==> config.mk <==
export PLATFORM = asap7
export DESIGN_NAME = square_wave_analyzer_flat
export DESIGN_NICKNAME = d
export VERILOG_FILES = /design/src/rtl/square_wave_analyzer_if.sv /design/src/rtl/square_wave_analyzer.sv /design/src/flat_wrapper.sv
export SDC_FILE = /design/constraint.sdc
export NUM_CORES = 1
export LEC_CHECK = 0
export ABC_AREA = 1
export BUFFER_PORTS_ARGS = -buffer_cell BUFx4_ASAP7_75t_R
export CORE_AREA = 2 2 31.9 32.1
export CORNER = BC
export DETAILED_ROUTE_END_ITERATION = 7
export DIE_AREA = 0 0 33.9 34.1
export GPL_TIMING_DRIVEN = 0
export PLACE_DENSITY_LB_ADDON = 0.3
export RECOVER_POWER = 100
export SYNTH_ARGS = -nofsm -noshare
export SYNTH_HDL_FRONTEND = slang
export SYNTH_SLANG_ARGS = --single-unit
==> constraint.sdc <==
# times in ps, capacitances in fF
create_clock -name clk -period 2560 [get_ports clk]
set_input_delay 512 -clock clk [delete_from_list [all_inputs] [get_ports clk]]
set_output_delay 512 -clock clk [all_outputs]
set_load 2 [all_outputs]
==> src/rtl/square_wave_analyzer_if.sv <==
// Bundle of the analyzer's sample input, slicer thresholds and measurement results.
// The master drives samples and thresholds; the slave (the analyzer) returns the results.
interface square_wave_analyzer_if;
    logic [7:0]  dacLevel;
    logic [7:0]  thresholdHigh;
    logic [7:0]  thresholdLow;
    logic [31:0] periodCycles;
    logic [31:0] highCycles;
    logic [31:0] frequencyWord;
    logic        measValid;
    logic        noSignal;
    logic        overrun;

    modport master (
        output dacLevel, thresholdHigh, thresholdLow,
        input  periodCycles, highCycles, frequencyWord, measValid, noSignal, overrun
    );

    modport slave (
        input  dacLevel, thresholdHigh, thresholdLow,
        output periodCycles, highCycles, frequencyWord, measValid, noSignal, overrun
    );
endinterface

==> src/rtl/square_wave_analyzer.sv <==
// Hysteresis slicer plus period/high-time counter for a sampled square wave, with a
// bit-serial restoring divider that turns the period into a DDS frequency word.
module square_wave_analyzer #(
    parameter logic [31:0] TIMEOUT_CYCLES = 32'd16777216
) (
    input  logic                  clk,
    input  logic                  rst,
    square_wave_analyzer_if.slave bus
);

    typedef enum logic [1:0] {IDLE, MEASURE, DIVIDE} state_t;

    localparam logic [5:0]  DIV_STEPS = 6'd33;
    localparam logic [32:0] DIVIDEND  = 33'h1_0000_0000;
    localparam logic [31:0] ALL_ONES  = 32'hFFFF_FFFF;

    state_t      state_q, state_d;
    logic        slicer_q, slicer_d;
    logic [31:0] per_cnt_q, per_cnt_d;
    logic [31:0] high_cnt_q, high_cnt_d;
    logic [31:0] lat_per_q, lat_per_d;
    logic [31:0] lat_high_q, lat_high_d;
    logic [31:0] rem_q, rem_d;
    logic [32:0] quo_q, quo_d;
    logic [5:0]  div_cnt_q, div_cnt_d;
    logic [31:0] per_out_q, per_out_d;
    logic [31:0] high_out_q, high_out_d;
    logic [31:0] freq_out_q, freq_out_d;
    logic        meas_valid_q, meas_valid_d;
    logic        no_signal_q, no_signal_d;
    logic        overrun_q, overrun_d;

    logic        rise;
    logic [32:0] trial;
    logic        trial_ge;
    logic [31:0] trial_diff;

    always_comb begin
        state_d      = state_q;
        slicer_d     = slicer_q;
        per_cnt_d    = per_cnt_q;
        high_cnt_d   = high_cnt_q;
        lat_per_d    = lat_per_q;
        lat_high_d   = lat_high_q;
        rem_d        = rem_q;
        quo_d        = quo_q;
        div_cnt_d    = div_cnt_q;
        per_out_d    = per_out_q;
        high_out_d   = high_out_q;
        freq_out_d   = freq_out_q;
        meas_valid_d = 1'b0;
        no_signal_d  = no_signal_q;
        overrun_d    = overrun_q;

        // Between the thresholds the slicer keeps its previous decision.
        if (bus.dacLevel >= bus.thresholdHigh) begin
            slicer_d = 1'b1;
        end else if (bus.dacLevel <= bus.thresholdLow) begin
            slicer_d = 1'b0;
        end
        rise = slicer_d & ~slicer_q;

        // Counters restart on every rising edge, so per_cnt_q at an edge equals t1-t0.
        if (rise) begin
            per_cnt_d  = 32'd1;
            high_cnt_d = 32'd1;
        end else begin
            if (per_cnt_q != ALL_ONES) begin
                per_cnt_d = per_cnt_q + 32'd1;
            end
            if (slicer_d && (high_cnt_q != ALL_ONES)) begin
                high_cnt_d = high_cnt_q + 32'd1;
            end
        end

        // One restoring-division step: shift in the next dividend bit and try to subtract.
        trial      = {rem_q, quo_q[32]};
        trial_ge   = (trial >= {1'b0, lat_per_q});
        trial_diff = trial[31:0] - lat_per_q;

        case (state_q)
            IDLE: begin
                if (rise) begin
                    state_d = MEASURE;
                end
            end
            MEASURE: begin
                if (rise) begin
                    lat_per_d  = per_cnt_q;
                    lat_high_d = high_cnt_q;
                    rem_d      = 32'd0;
                    quo_d      = DIVIDEND;
                    div_cnt_d  = 6'd0;
                    state_d    = DIVIDE;
                end else if (per_cnt_q >= TIMEOUT_CYCLES) begin
                    per_out_d   = 32'd0;
                    high_out_d  = 32'd0;
                    freq_out_d  = 32'd0;
                    no_signal_d = 1'b1;
                    state_d     = IDLE;
                end
            end
            DIVIDE: begin
                // An edge here drops the period it closes; counting already restarted above.
                if (rise) begin
                    overrun_d = 1'b1;
                end
                if (div_cnt_q == DIV_STEPS) begin
                    per_out_d    = lat_per_q;
                    high_out_d   = lat_high_q;
                    freq_out_d   = quo_q[31:0];
                    meas_valid_d = 1'b1;
                    no_signal_d  = 1'b0;
                    state_d      = MEASURE;
                end else begin
                    rem_d     = trial_ge ? trial_diff : trial[31:0];
                    quo_d     = {quo_q[31:0], trial_ge};
                    div_cnt_d = div_cnt_q + 6'd1;
                end
            end
            default: begin
                state_d = IDLE;
            end
        endcase
    end

    always_ff @(posedge clk or posedge rst) begin
        if (rst) begin
            state_q      <= IDLE;
            slicer_q     <= 1'b0;
            per_cnt_q    <= 32'd0;
            high_cnt_q   <= 32'd0;
            lat_per_q    <= 32'd0;
            lat_high_q   <= 32'd0;
            rem_q        <= 32'd0;
            quo_q        <= 33'd0;
            div_cnt_q    <= 6'd0;
            per_out_q    <= 32'd0;
            high_out_q   <= 32'd0;
            freq_out_q   <= 32'd0;
            meas_valid_q <= 1'b0;
            no_signal_q  <= 1'b1;
            overrun_q    <= 1'b0;
        end else begin
            state_q      <= state_d;
            slicer_q     <= slicer_d;
            per_cnt_q    <= per_cnt_d;
            high_cnt_q   <= high_cnt_d;
            lat_per_q    <= lat_per_d;
            lat_high_q   <= lat_high_d;
            rem_q        <= rem_d;
            quo_q        <= quo_d;
            div_cnt_q    <= div_cnt_d;
            per_out_q    <= per_out_d;
            high_out_q   <= high_out_d;
            freq_out_q   <= freq_out_d;
            meas_valid_q <= meas_valid_d;
            no_signal_q  <= no_signal_d;
            overrun_q    <= overrun_d;
        end
    end

    assign bus.periodCycles  = per_out_q;
    assign bus.highCycles    = high_out_q;
    assign bus.frequencyWord = freq_out_q;
    assign bus.measValid     = meas_valid_q;
    assign bus.noSignal      = no_signal_q;
    assign bus.overrun       = overrun_q;

endmodule
==> src/flat_wrapper.sv <==
// flat-port wrapper written by rule: the top's interface ports become plain ports
module square_wave_analyzer_flat 
#(
    parameter logic [31:0] TIMEOUT_CYCLES = 32'd16777216
)
  (clk, rst, bus_dacLevel, bus_thresholdHigh, bus_thresholdLow, bus_periodCycles, bus_highCycles, bus_frequencyWord, bus_measValid, bus_noSignal, bus_overrun);
  square_wave_analyzer_if bus_i ();
  input  logic clk;
  input  logic rst;
  input wire logic [$bits(bus_i.dacLevel)-1:0] bus_dacLevel;
  input wire logic [$bits(bus_i.thresholdHigh)-1:0] bus_thresholdHigh;
  input wire logic [$bits(bus_i.thresholdLow)-1:0] bus_thresholdLow;
  output wire logic [$bits(bus_i.periodCycles)-1:0] bus_periodCycles;
  output wire logic [$bits(bus_i.highCycles)-1:0] bus_highCycles;
  output wire logic [$bits(bus_i.frequencyWord)-1:0] bus_frequencyWord;
  output wire logic [$bits(bus_i.measValid)-1:0] bus_measValid;
  output wire logic [$bits(bus_i.noSignal)-1:0] bus_noSignal;
  output wire logic [$bits(bus_i.overrun)-1:0] bus_overrun;
  assign bus_i.dacLevel = bus_dacLevel;
  assign bus_i.thresholdHigh = bus_thresholdHigh;
  assign bus_i.thresholdLow = bus_thresholdLow;
  assign bus_periodCycles = bus_i.periodCycles;
  assign bus_highCycles = bus_i.highCycles;
  assign bus_frequencyWord = bus_i.frequencyWord;
  assign bus_measValid = bus_i.measValid;
  assign bus_noSignal = bus_i.noSignal;
  assign bus_overrun = bus_i.overrun;
  square_wave_analyzer #(.TIMEOUT_CYCLES(TIMEOUT_CYCLES)) u_core (.clk(clk), .rst(rst), .bus(bus_i));
endmodule
# [Yosys cells after proc, flatten, opt, wreduce, memory -nomap -nowiden]
# Cells that the tools add are included.
[totals] regBits=301 input_bits=26 output_inout_bits=99 wordCells=82
[op_classes] add_sub_neg=4 magnitude_cmp=4 eq_ne=12 muxes=35 n_bitwise=2 n_reduce_logical=10
[ops] operator="$mux 32" count=12
[ops] operator="$pmux 32 s2" count=4
[ops] operator="$mux 33" count=2
[ops] operator="$pmux 33 s2" count=1
[ops] operator="$add 32x1->32 const B" count=2
[ops] operator="$ne 32x32->1 const B" count=2
[ops] operator="$ge 33x32->1" count=1
[ops] operator="$ge 32x25->1 const B" count=1
[ops] operator="$sub 32x32->32" count=1
[ops] operator="$mux 6" count=2
[ops] operator="$pmux 6 s2" count=1
[ops] operator="$ge 8x8->1" count=1
[ops] operator="$le 8x8->1" count=1
[ops] operator="$mux 2" count=4
[ops] operator="$ne 2x1->1 const B" count=4
[ops] operator="$mux 1" count=7
[ops] operator="$add 6x1->6 const B" count=1
[ops] operator="$eq 6x6->1 const B" count=1
[ops] operator="$pmux 2 s3" count=1
[ops] operator="$reduce_and 3->1" count=2
[ops] operator="$reduce_bool 2->1" count=3
[ops] operator="$ne 2x2->1 const B" count=2
[ops] operator="$reduce_and 2->1" count=2
[ops] operator="$reduce_and 4->1" count=1
[ops] operator="8 further kinds" count=8

# [Longest topological paths before layout]
# Gate-level depths: netlist (run 1).
[logic_depth] depth_word=6 ltp_mapped=14 depth_no_buf=14

# [Worst setup path before layout (run 1)]
# No wires, ideal clock.
[synth_timing] path_type="input-to-reg" start="input port bus_dacLevel[7]" end="register u_core.freq_out_q[18] (netlist: u_core.bus.frequencyWord[18])" setup_time_ps=15.8 t_arrival_ps=700.7 required_ps=2544.2 setup_slack_ps=1843.5 path_stages=11 n_path_buf=3 cell_sequence="XNOR2x2 -> AND3x1 -> OA21x2 -> OAI21x1 -> AOI21x1 -> INVx2 -> AO21x1 -> BUFx2 -> BUFx3 -> BUFx4f -> OAI22x1"
[synth_between] elab_chain_len=6 word_cells_on_any_way=7 cone_classes="order compare (2); eq/ne (1); mux (2); bitwise (1); reduce/logical (1)"
[synth_rtl] item="start, declared" line="flat_wrapper.sv:10" text="input wire logic [$bits(bus_i.dacLevel)-1:0] bus_dacLevel;"
[synth_rtl] item="$le 8x8->1" line="square_wave_analyzer.sv:58" text="end else if (bus.dacLevel <= bus.thresholdLow) begin"
[synth_rtl] item="$mux 1" line="square_wave_analyzer.sv:58"
[synth_rtl] item="$mux 1 *" line="square_wave_analyzer.sv:56" text="if (bus.dacLevel >= bus.thresholdHigh) begin"
[synth_rtl] item="$and 1x1->1 *" line="square_wave_analyzer.sv:61" text="rise = slicer_d & ~slicer_q;"
[synth_rtl] item="$ne 2x2->1 (no source line) *"
[synth_rtl] item="$reduce_and 4->1 (no source line) *"
[synth_rtl] item="end signal, assigned" line="square_wave_analyzer.sv:156" text="freq_out_q <= freq_out_d;"
[synth_rtl] item="end, declared" line="square_wave_analyzer.sv:28" text="logic [31:0] freq_out_q, freq_out_d;"
# Every way passes the cells marked *; elsewhere a longest branch is shown, timed or not.
# A chain may end at the register's enable or synchronous reset.

==> flow_results.org, run 1 <==
** Critical path
- Worst path cell trace :: BUFx4 -> INVx1 -> BUFx2 -> BUFx2 -> BUFx2 -> BUFx2
- Path type of the worst setup path :: input port to asynchronous set/reset pin
- Kind of start point of the critical path :: input port
- Crit path max-delay family :: buffers and inverters
- The critical path contains buffers and inverters numbering 6 combined.
- Dominant cell type by count on the critical path :: BUFx2
- Delay of the slowest critical-path stage :: 78 ps
- Critical Path Fanout Max :: 54
- For the worst setup path, the data required time is 2648 ps.
- STA puts the critical path data arrival time at 948 ps.
- On the critical path, the stage with the largest delay is an instance of BUFx2.
- The worst setup path is captured at an asynchronous set/reset pin.

** Floorplan
- The core region is 885 sq um.
- Number of core rows :: 110
- Measured along the y axis, the die boundary spans 34.1 um.
- Measured along the x axis, the die boundary spans 33.9 um.
- For this configuration, the core starts out at a cell density of 29.9%.
- Count of pins on the block boundary :: 125
- Die area :: 1160 sq um

** STA
- RSZ-0062 raised after global routing :: no
- Shortest period the worst path allows :: 860 ps
- Worst hold slack after final layout :: 35.6 ps
- The worst pin sits at a relative slew slack of 30.5%.
- Fmax :: 1160 MHz
- Worst clock skew on the final layout :: 7.71 ps
- Total Neg Setup Slack :: 0 ps
- Of the available clock period, the critical path in the final layout requires 33.6%.
- Worst-Margin Slew :: 222 ps
- Endpoints failing hold :: 0
- The max-slew violation count is 0.
- Finish-stage setup viols :: 0

** Clock tree
- TritonCTS built the clock tree.
- Num CTS Buffers :: 19
- CTS root buf :: BUFx8
- CTS built an H-tree with a depth of 1.
- In this run the post-CTS setup repair buffer count came out at 0.
- The number of hold buffers added after CTS was 0.
- Max Buffers Root-to-Sink :: 3
- Total of cells resized after clock tree synthesis :: 0
- After clock tree synthesis, the clock-pin slew on the worst setup and hold paths is 19 ps.
- Clock sinks :: 301
- Clock latency on the worst-skew pair, taken at its later pin, is 72 ps.

** Global route
- Global-route usage over all layers :: 6.33%
- The number of global-route vias before repair came to 16.6k.
- First-pass GRT wire length :: 9.47 mm
- GRT overflow :: 0
- Entering global routing, the biggest net connects 57 pins.

** Placement
- Detailed placement ended at an HPWL of 4.89 mm.
- Last weighted congestion value of the routability-driven placer :: 0.572
- Port bufs :: 124

** Yosys
- For this run, the number of Yosys warnings is 1.
- Largest cells by area after synthesis :: DFFASRHQNx1 (43%), NOR2x1 (7.6%), NAND2x1 (6.1%), OAI22x1 (5.9%), OAI21x1 (5.9%)
- Syn_area_per_cell :: 0.139 sq um
- Sequential element share of the synthesized area :: 43.1%
- Library cells used by synthesis :: 40
- Synthesis produced 1911 cells.
- Leading area contributor after synthesis :: DFFASRHQNx1
- Summed instance area of the synthesized netlist :: 265 sq um
- Post-synthesis sequential element count :: 301
- Share of the synthesized area in the top cell type :: 43.1%

** Route
- Post-detailed-route wirelength per cell :: 2.35 um
- The first routing iteration left 326 violations.
- The first detailed-routing pass ran for 3 iterations.
- Count of vias placed by the detailed router :: 17.9k
- Once detail routing completed, the nets flagged for antenna violations numbered 0.
- Routed Wire Length :: 6.22 mm
- Via-to-Cell Ratio :: 6.75
- Number of design rule violations left after detail routing :: 0

** Power and ir drop
- Leakage component of the power :: 172 nW
- VDD sags by at most 0.763 mV.
- Pwr dens :: 1360 nW/um^2

** Run
- MaxCap Viol Count :: 0

** Worst hold path
- The tightest min-delay check is of the register to register type.

** Outcome
- Outcome :: complete, no violations

** Cells and area
- Most frequent standard cell in the layout excluding fill and tap cells :: INVx1
- Cells with a size suffix above 1 make up 18.5% of the layout.
- Antenna fix cells :: 0
- Compared with the post-synthesis result, the final layout area differs by 15.6%.
- In the final design database the tool counted 2389 nets.
- Commonest non-fill, non-tap cells in the layout :: INVx1 (323), DFFASRHQNx1 (301), TIEHIx1 (301)
[cell usage after synthesis, drive strengths merged]
cell	instances
AND2	43
AND3	59
AND4	12
AND5	1
AO21	170
AO22	3
AOI21	66
AOI211	1
AOI22	1
BUF	84
DFFASRHQN	301
FA	1
INV	324
MAJ	6
NAND2	187
NAND3	12
NOR2	232
NOR3	8
OA21	7
OAI21	133
OAI22	107
OR2	12
OR3	7
OR4	12
OR5	4
TIEHI	1
XNOR2	33
XOR2	84
[final cells by class]
type,instances,area (sq um)
fill,4241,579
tie,301,13.2
clock buffer,23,6.31
timing repair buffer,130,13.1
buffer,84,6.60
multi-input combinational,1201,129
sequential,301,114
clock inverter,9,1.14
tap,276,8.05
inverter,324,14.2
[per-layer routing]
layer	up-vias	routed length [um]	part of all wire, %	track usage, %
M1	6681	-	-	-
M2	10400	2430	39	14.4
M6	0	0	0	0
M5	0	157	2.5	0.949
M4	109	394	6.3	1.36
M3	727	3240	52	13.8
M7	-	0	0	0
[state kept, by name, summed over array words and instances, names as in the netlist, 2 cells and up]
| signal | flops |
|---|---|
| u_core.bus.highCycles | 32 |
| u_core.lat_per_q | 32 |
| u_core.lat_high_q | 32 |
| u_core.div_cnt_q | 6 |
| u_core.per_cnt_q | 32 |
| u_core.high_cnt_q | 32 |
| u_core.bus.frequencyWord | 32 |
| u_core.state_q | 2 |
| u_core.quo_q | 33 |
| u_core.rem_q | 32 |
| u_core.bus.periodCycles | 32 |
[logic make-up after synthesis]
group | Yosys count | synth area share [%]
compound gates | 488 | 20.8
xor+xnor | 117 | 7.10
fa+ha+maj | 7 | 0.374
buf+inv | 408 | 8.01
flops | 301 | 43.1
other cells | 1 | 0.0165
simple gates | 589 | 20.6
[worst paths after layout]
path | from | endpoint | slack (ps) | cells after the start
max | rst | u_core.bus.periodCycles[15] | 1700 | 6
min | u_core.lat_high_q[23] | u_core.bus.highCycles[23] | 36 | 1
max reg2reg | u_core.state_q[1] | u_core.rem_q[21] | 2240 | 10
min reg2reg | u_core.lat_high_q[23] | u_core.bus.highCycles[23] | 36 | 1
max in group clk | bus_dacLevel[6] | u_core.bus.periodCycles[31] | 1819 | 13
min in group asynchronous | rst | u_core.bus.frequencyWord[3] | 476 | 2
[worst reg2reg max path, stage by stage (launching register included)]
cell and delay [ps]:
DFFASRHQNx1 44, INVx1 20, AND2x2 26, INVx1 24
NOR2x1 34, INVx1 28, NAND2x1 35, INVx1 26
BUFx2 33, NAND2x1 31, OAI21x1 10
[report_power, final]
group | internal (mW) | switching, mW | total (mW)
clock network | 0.0721 | 0.0690 | 0.141
logic | 0.0479 | 0.0745 | 0.123
registers | 0.141 | 0.0106 | 0.151
[through the flow]
step / utilization (%) / instances / power, mW / worst slack [ps] / cell area (sq um)
final: 34.6 / 2649 / 0.415 / 1700 / 306
after floorplan: - / 2211 / 0.265 / 1271 / 278
after CTS: 34.8 / 2649 / 0.420 / 1848 / 308
after global routing: 34.6 / 2649 / 0.430 / 1671 / 306
after detailed placement: 33.9 / 2617 / 0.279 / 1776 / 301
after global placement: 33.7 / 2611 / 0.282 / 1032 / 299
No activity file was read; power rests on OpenSTA's default activity.
==> run 2, diff against run 1 <==
--- a/config.mk
+++ b/config.mk
@@ -5,12 +5,12 @@
 export SDC_FILE = /design/constraint.sdc
 export NUM_CORES = 1
 export LEC_CHECK = 0
-export ABC_AREA = 1
+export ABC_AREA = 0
 export BUFFER_PORTS_ARGS = -buffer_cell BUFx4_ASAP7_75t_R
-export CORE_AREA = 2 2 31.9 32.1
+export CORE_AREA = 2 2 30.3 30.5
 export CORNER = BC
 export DETAILED_ROUTE_END_ITERATION = 7
-export DIE_AREA = 0 0 33.9 34.1
+export DIE_AREA = 0 0 32.3 32.5
 export GPL_TIMING_DRIVEN = 0
 export PLACE_DENSITY_LB_ADDON = 0.3
 export RECOVER_POWER = 100
==> constraint.sdc (replaced) <==
# times in ps, capacitances in fF
create_clock -name clk -period 870 [get_ports clk]
set_input_delay 174 -clock clk [delete_from_list [all_inputs] [get_ports clk]]
set_output_delay 174 -clock clk [all_outputs]
set_load 2 [all_outputs]
==> flow_results.org, run 2 <==
** Route
- Post-detailed-route wirelength per cell :: 2.44 um
- Via-to-Cell Ratio :: 7.21
- Antenna-violating nets left :: 0
- Number of detailed-routing iterations run before antenna repair :: 4
- Wire length on M4 :: 404 um
- M3 WL post-DR :: 2.79 mm
- Number of design rule violations left after detail routing :: 0
- For this block, wires on M2 add up to 2.19 mm.
- Count of vias placed by the detailed router :: 16.3k
- Initial DRC count :: 399
- Routed Wire Length :: 5.52 mm

** Yosys
- Synthesis handed over a netlist of 1544 instances.
- Most numerous cell types in the synthesized netlist :: DFFASRHQNx1 (301), INVx1 (186), AND2x2 (121)
- Synthesis inferred 301 register bits.
- DFFASRHQNx1 is the most common cell in the netlist.
- For this run, the leading register cell type out of synthesis is DFFASRHQNx1.
- By area the synthesized netlist is led by DFFASRHQNx1 (48%), OAI22x1 (5.9%), XNOR2x2 (4.6%), AND2x2 (4.4%), OAI21x1 (3.9%).
- Library cells used by synthesis :: 42
- Summed instance area of the synthesized netlist :: 239 sq um
- For this run, the number of Yosys warnings is 1.
- Of all cell types, the one taking the most synthesized area is DFFASRHQNx1.
- Async set or reset register ratio after synthesis :: 100%
- Each instance of the synthesized netlist takes up on average 0.154 sq um.
- Sequential element share of the synthesized area :: 47.8%
- Share of the synthesized area in the top cell type :: 47.8%

** Clock tree
- Worst skew pair latency :: 71 ps
- Hold repair after CTS inserted 0 buffers.
- CTS saw 301 sinks.
- Max Buffers Root-to-Sink :: 3
- CTS placed an instance of BUFx8 at the clock tree root.
- Once the clock tree was built, the resizer swapped 0 gates to a different size.
- TritonCTS built the clock tree.
- Num CTS Buffers :: 18
- After clock tree synthesis, the clock-pin slew on the worst setup and hold paths is 13 ps.
- In this run the number of H-tree levels came out at 1.
- Post CTS Setup Buffer Count :: 0

** Critical path
- Critical Path Sink Type :: asynchronous set/reset pin
- The worst setup path is launched from an input port.
- Path type of the worst setup path :: input port to asynchronous set/reset pin
- In this run the worst path has a maximum fanout of 90.
- Critical path arrival :: 630 ps
- CP Data Required Time :: 923 ps

** Floorplan
- Starting utilization of the core area :: 30.1%
- Core area :: 793 sq um
- Die area :: 1050 sq um
- The die is 32.5 um tall.
- In this run the core area contains 104 standard-cell rows.
- Die Width :: 32.3 um
- Count of pins on the block boundary :: 125

** Global route
- The number of global-route vias before repair is 14.9k.
- Most heavily used metal layer in global routing :: M2
- Global routing used 14.4% of the available M2 tracks.
- Global-route usage over all layers :: 6.16%
- The total overflow left after global routing is 0.
- First-pass GRT wire length :: 8.45 mm
- M3 Track Usage GR :: 12.9%
- Grt M4 use :: 1.51%
- Largest net degree at the start of global routing :: 91

** Placement
- In this run the tool buffered the top-level ports with 124 buffer cells.
- Post-Place Cell Area :: 273 sq um
- Routability-driven placement finished with a final weighted congestion of 0.560.
- Detailed placement ended at an HPWL of 4.17 mm.

** STA
- Worst hold slack after final layout :: 34.0 ps
- For the pin with the worst max-slew slack, the measured transition is 565 ps.
- Finish-stage setup viols :: 0
- Endpoints failing hold :: 0
- Measured against its own limit, the worst slew margin works out to -76.7%.
- Timing would allow up to 1730 MHz.
- Tcrit/Tclk final :: 66.3%
- Worst clock skew on the final layout :: 9.03 ps
- Total Neg Setup Slack :: 0 ps
- For the finished layout, the period the worst path requires is 577 ps.
- RSZ-0062 raised after global routing :: no
- Final max-slew violation count :: 79

** Worst hold path
- Worst min-delay path class :: register to register

** Outcome
- The checks that failed: max-capacitance violations, max-slew violations.
- Outcome :: finished, violations left

** Cells and area
- In the layout the commonest cells are DFFASRHQNx1 (301), TIEHIx1 (301), INVx1 (186).
- Once layout is done, the placed cells without fillers occupy 279 sq um.
- Top reg by flops :: u_core.quo_q
- Number of nets in the final layout :: 2018
- Ratio of cells with drive above 1 in the final layout :: 29.0%
- Area added between synthesis and finish :: 17.1%
- The number of antenna diodes in the final layout is 0.
- The filler cells instantiated in the layout total 3732.
- The register with the most flip-flops in the layout has 33 of them.

** Power and ir drop
- Overall power of the completed layout :: 2.76 mW
- Peak VDD IR :: 2.32 mV
- Power spread over the standard cell area amounts to 9890 nW/um^2.
- Leakage component of the power :: 143 nW

** Run
- MaxCap Viol Count :: 1
-- run 2: changes by cell type after synthesis, sizes merged, moves of 53 or more --
cell | before | now
OR3 | 7 | 69
INV | 324 | 186
AO21 | 170 | 85
NAND2 | 187 | 60
AND2 | 43 | 121
NOR2 | 232 | 14
OAI21 | 133 | 80
XOR2 | 84 | 19
-- run 2: per-layer routing --
metal | up-vias | share of wire (%)
M6 | 0 | 0
M5 | 0 | 2.3
M3 | 733 | 51
M2 | 9574 | 40
M7 | - | 0
M1 | 5913 | -
M4 | 91 | 7.3
-- run 2: logic make-up (layout without fill, tap and decap cells) --
logic type               count (synthesis)  in the layout  share of synthesized area [%]
AO/OA/AOI/OAI                          484            484                           24.3
XOR/XNOR                                88             88                           5.92
adder cells (fa/ha/maj)                 12             12                          0.691
buffers and inverters                  275            432                           6.39
flip-flops                             301            301                           47.8
other                                    1            301                         0.0183
AND/OR/NAND/NOR                        383            383                           14.8
-- run 2: cell type report --
cell class	instances	area, sq um	area share [%]
timing repair buffer	127	13.4	4.79
clock buffer	22	6.05	2.17
sequential	301	114	40.8
clock inverter	8	1.27	0.454
buffer	89	6.58	2.35
inverter	186	8.14	2.91
tie	301	13.2	4.71
multi-input combinational	967	109	39.1
tap	261	7.61	2.72
-- run 2: worst paths after layout --
kind	to	depth (start not counted)	start	slack (ps)
max	u_core.bus.noSignal	5	rst	293
max in group clk	u_core.high_cnt_q[0]	13	u_core.high_cnt_q[2]	415
max reg2reg	u_core.high_cnt_q[0]	13	u_core.high_cnt_q[2]	415
min in group asynchronous	u_core.bus.highCycles[7]	2	rst	221
min reg2reg	u_core.bus.highCycles[0]	1	u_core.lat_high_q[0]	34
min	u_core.bus.highCycles[0]	1	u_core.lat_high_q[0]	34
-- run 2: worst max-delay path, stage by stage --
cell and delay [ps]:
BUFx4 16, INVx1 159, BUFx2 110, BUFx16f 43, BUFx16f 26
-- run 2: per-stage QoR --
step	util, %	instances	worst slack [ps]
floorplan	-	1844	303
global placement	34.3	2229	97.4
detailed placement	34.4	2232	380
CTS	35.3	2262	450
global route	35.2	2262	257
finish	35.2	2262	293
-- run 2: where the power goes --
part | internal (mW) | switching, mW | total (mW)
sequential | 0.752 | 0.219 | 0.971
clock | 0.204 | 0.196 | 0.400
combinational | 0.732 | 0.659 | 1.39
total | 1.69 | 1.07 | 2.76
==> run 3, diff against run 2 <==
--- a/config.mk
+++ b/config.mk
@@ -5,12 +5,12 @@
 export SDC_FILE = /design/constraint.sdc
 export NUM_CORES = 1
 export LEC_CHECK = 0
-export ABC_AREA = 0
+export ABC_AREA = 1
 export BUFFER_PORTS_ARGS = -buffer_cell BUFx4_ASAP7_75t_R
-export CORE_AREA = 2 2 30.3 30.5
+export CORE_AREA = 2 2 31.9 32.1
 export CORNER = BC
 export DETAILED_ROUTE_END_ITERATION = 7
-export DIE_AREA = 0 0 32.3 32.5
+export DIE_AREA = 0 0 33.9 34.1
 export GPL_TIMING_DRIVEN = 0
 export PLACE_DENSITY_LB_ADDON = 0.3
 export RECOVER_POWER = 100
==> constraint.sdc (replaced) <==
# times in ps, capacitances in fF
create_clock -name clk -period 570 [get_ports clk]
set_input_delay 114 -clock clk [delete_from_list [all_inputs] [get_ports clk]]
set_output_delay 114 -clock clk [all_outputs]
set_load 2 [all_outputs]
==> flow_results.org, run 3 (synthesis gave the netlist of run 1 again) <==
** STA
- Worst-Margin Slew :: 391 ps
- Fmax :: 2760 MHz
- Endpoints failing hold :: 0
- Worst max-slew margin expressed relative to the limit :: -22.3%
- Clock skew on the completed layout was measured at 9.14 ps.
- RSZ-0062 raised after global routing :: no
- Total Neg Setup Slack :: 0 ps
- Setup violations remaining at the end of the flow were counted as 0.
- Tcrit/Tclk final :: 63.5%
- Final max-slew violation count :: 76
- The routed design could run at a clock period as short as 362 ps.

** Critical path
- Critical path arrival :: 453 ps
- Kind of start point of the critical path :: input port
- In this run the worst setup path begins at rst.
- End of the worst register-to-register path :: u_core.high_cnt_q[9]
- Reg-to-reg setup timing slack :: 215 ps
- CP Data Required Time :: 661 ps
- Buffers plus inverters on the worst setup path :: 3
- The number of cells on the worst reg-to-reg path is 11.
- Path type of the worst setup path :: input port to asynchronous set/reset pin
- End point of the critical path :: u_core.bus.periodCycles[14]
- In this run the worst path has a maximum fanout of 81.
- The signal on the critical path passes through BUFx4 -> INVx1 -> BUFx2.
- Reg-to-reg startpoint :: u_core.high_cnt_q[0]
- The largest single stage delay on the critical path is 133 ps.
- Critical Path Stages :: 3
- Critical Path Sink Type :: asynchronous set/reset pin
- Crit path max-delay family :: buffers and inverters
- Slowest CP cell :: INVx1

** Cells and area
- u_core.quo_q holds more flip-flops than any other register.
- Layout Cells excl Fill :: 2646
- 0 antenna diodes ended up in the layout.
- Ratio of cells with drive above 1 in the final layout :: 18.1%
- Most frequent standard cell in the layout excluding fill and tap cells :: INVx1
- Leaving out fill and tap cells, the most frequent cells in the layout are INVx1 (324), DFFASRHQNx1 (301), TIEHIx1 (301).
- Summing all flip-flop and latch instances after layout gives 114 sq um.
- The register with the most flip-flops in the layout has 33 of them.
- The layout has 4275 filler cells.
- The final layout contains 2385 nets.
- Area added between synthesis and finish :: 15.3%
- Area occupied by multi-input gates :: 129 sq um

** Clock tree
- In this run the deepest clock path goes through 3 buffers.
- Clock tree synthesis inserted a total of 18 buffers.
- Clock sinks :: 301
- CTS root buf :: BUFx8
- In this run, post-CTS hold repair placed 0 buffers.
- TritonCTS built the clock tree.
- Worst skew pair latency :: 74 ps
- CTS built an H-tree with a depth of 1.
- Once the clock tree was built, the setup fixing pass inserted 0 buffers.
- Worst-path clk slew :: 14 ps
- After clock tree synthesis, the repair step resized 0 gates.

** Global route
- Number of global-route vias before repair :: 16.7k
- First-pass GRT wire length :: 9.53 mm
- Largest net degree at the start of global routing :: 89
- For this run the aggregate overflow at the end of global routing stands at 0.
- Global routing used 6.35% of the available tracks across all layers.

** Floorplan
- The die covers 1160 sq um.
- After floorplanning, the core was sized to cover 885 sq um.
- Die Y-Extent :: 34.1 um
- 125 I/O pins were placed.
- Number of core rows :: 110
- Measured along the x axis, the die boundary spans 33.9 um.
- Once the floorplan was initialized, standard cells occupied 29.9% of the core.

** Route
- The final route contains 17.8k vias.
- In the routed layout, each cell is associated on average with a via count of 6.73.
- The final layout contains routed wiring with a total length of 6.18 mm.
- After the first detailed-routing iteration, the DRC count stood at 395.
- Dividing the detail-routed wire length by the instance count gives 2.34 um.
- Number of design rule violations left after detail routing :: 0
- Antenna-violating nets left :: 0
- The first detailed-routing pass took 3 iterations.

** Outcome
- The checks that failed: max-capacitance violations, max-slew violations.
- Outcome :: finished, violations left

** Power and ir drop
- Pwr dens :: 6020 nW/um^2
- Of the total power, combinational logic draws 29.8%.
- Switching power :: 0.684 mW
- Net switching is 37.2% of the power.
- Cell internal power was estimated by the tool at 1.15 mW.
- Leakage component of the power :: 171 nW
- Register share of total power :: 37.0%
- Peak VDD IR :: 2.73 mV
- Clock network fraction of design power :: 33.2%

** Worst hold path
- Beginning of the worst hold path :: u_core.bus.periodCycles[3]
- The min-delay analysis places its worst path in the category register to register.

** Placement
- At the end of routability-driven placement, the weighted congestion stood at 0.558.
- Cell count after placement :: 2614
- DP HPWL :: 4.82 mm
- The count of buffers added on input and output ports is 124.

** Run
- The tool flagged a number of max-cap violations equal to 1.
[run 3: changes by cell type in the layout (fill, tap and decap cells not counted), sizes merged, moves of 53 or more]
| cell | before | now |
|---|---|---|
| NOR2 | 14 | 232 |
| AND2 | 121 | 43 |
| OR3 | 69 | 7 |
| AO21 | 85 | 170 |
| OAI21 | 80 | 133 |
| XOR2 | 19 | 84 |
| NAND2 | 60 | 187 |
| INV | 192 | 333 |
[run 3: power groups by stage]
stage          registers (mW)  clock network, mW  logic [mW]
2_1_floorplan           0.694                  0       0.486
3_3_place_gp            0.704                  0       0.551
3_5_place_dp            0.694                  0       0.557
4_1_cts                 0.680              0.622       0.558
5_1_grt                 0.682              0.643       0.577
6_report                0.679              0.610       0.548
[run 3: layer usage]
metal	up-vias	routed length (um)	track usage [%]
M7	-	0	0
M6	0	0	0
M5	0	135	1.00
M4	99	428	1.24
M3	769	3240	13.9
M2	10300	2390	14.4
M1	6676	-	-
[run 3: cell type report]
cell class                 count  area share [%]
buffer                        84            2.10
clock buffer                  22            1.95
clock inverter                10           0.377
inverter                     324            4.64
tie                          301            4.31
timing repair buffer         127            4.38
multi-input combinational   1201            42.2
sequential                   301            37.4
tap                          276            2.64
[run 3: through the flow]
step	cell area [sq um]	utilization [%]	setup slack, ps	hold slack, ps	power (mW)
6_report	305	34.5	208	37.5	1.84
5_1_grt	305	34.5	186	38.9	1.90
4_1_cts	307	34.6	252	36.9	1.86
3_5_place_dp	300	33.8	180	37.9	1.25
3_3_place_gp	299	33.7	-74.2	37.7	1.25
2_1_floorplan	278	-	63.2	36.3	1.18
[run 3: how the worst min path moves through the flow]
stage | slack, ps | endpoint | cells past startpoint
2_1_floorplan | 36 | u_core.bus.periodCycles[15] | 1
3_3_place_gp | 38 | u_core.bus.highCycles[11] | 1
3_5_place_dp | 38 | u_core.bus.periodCycles[3] | 1
4_1_cts | 37 | u_core.bus.highCycles[8] | 1
5_1_grt | 39 | u_core.bus.frequencyWord[29] | 1
6_report | 37 | u_core.bus.periodCycles[3] | 1
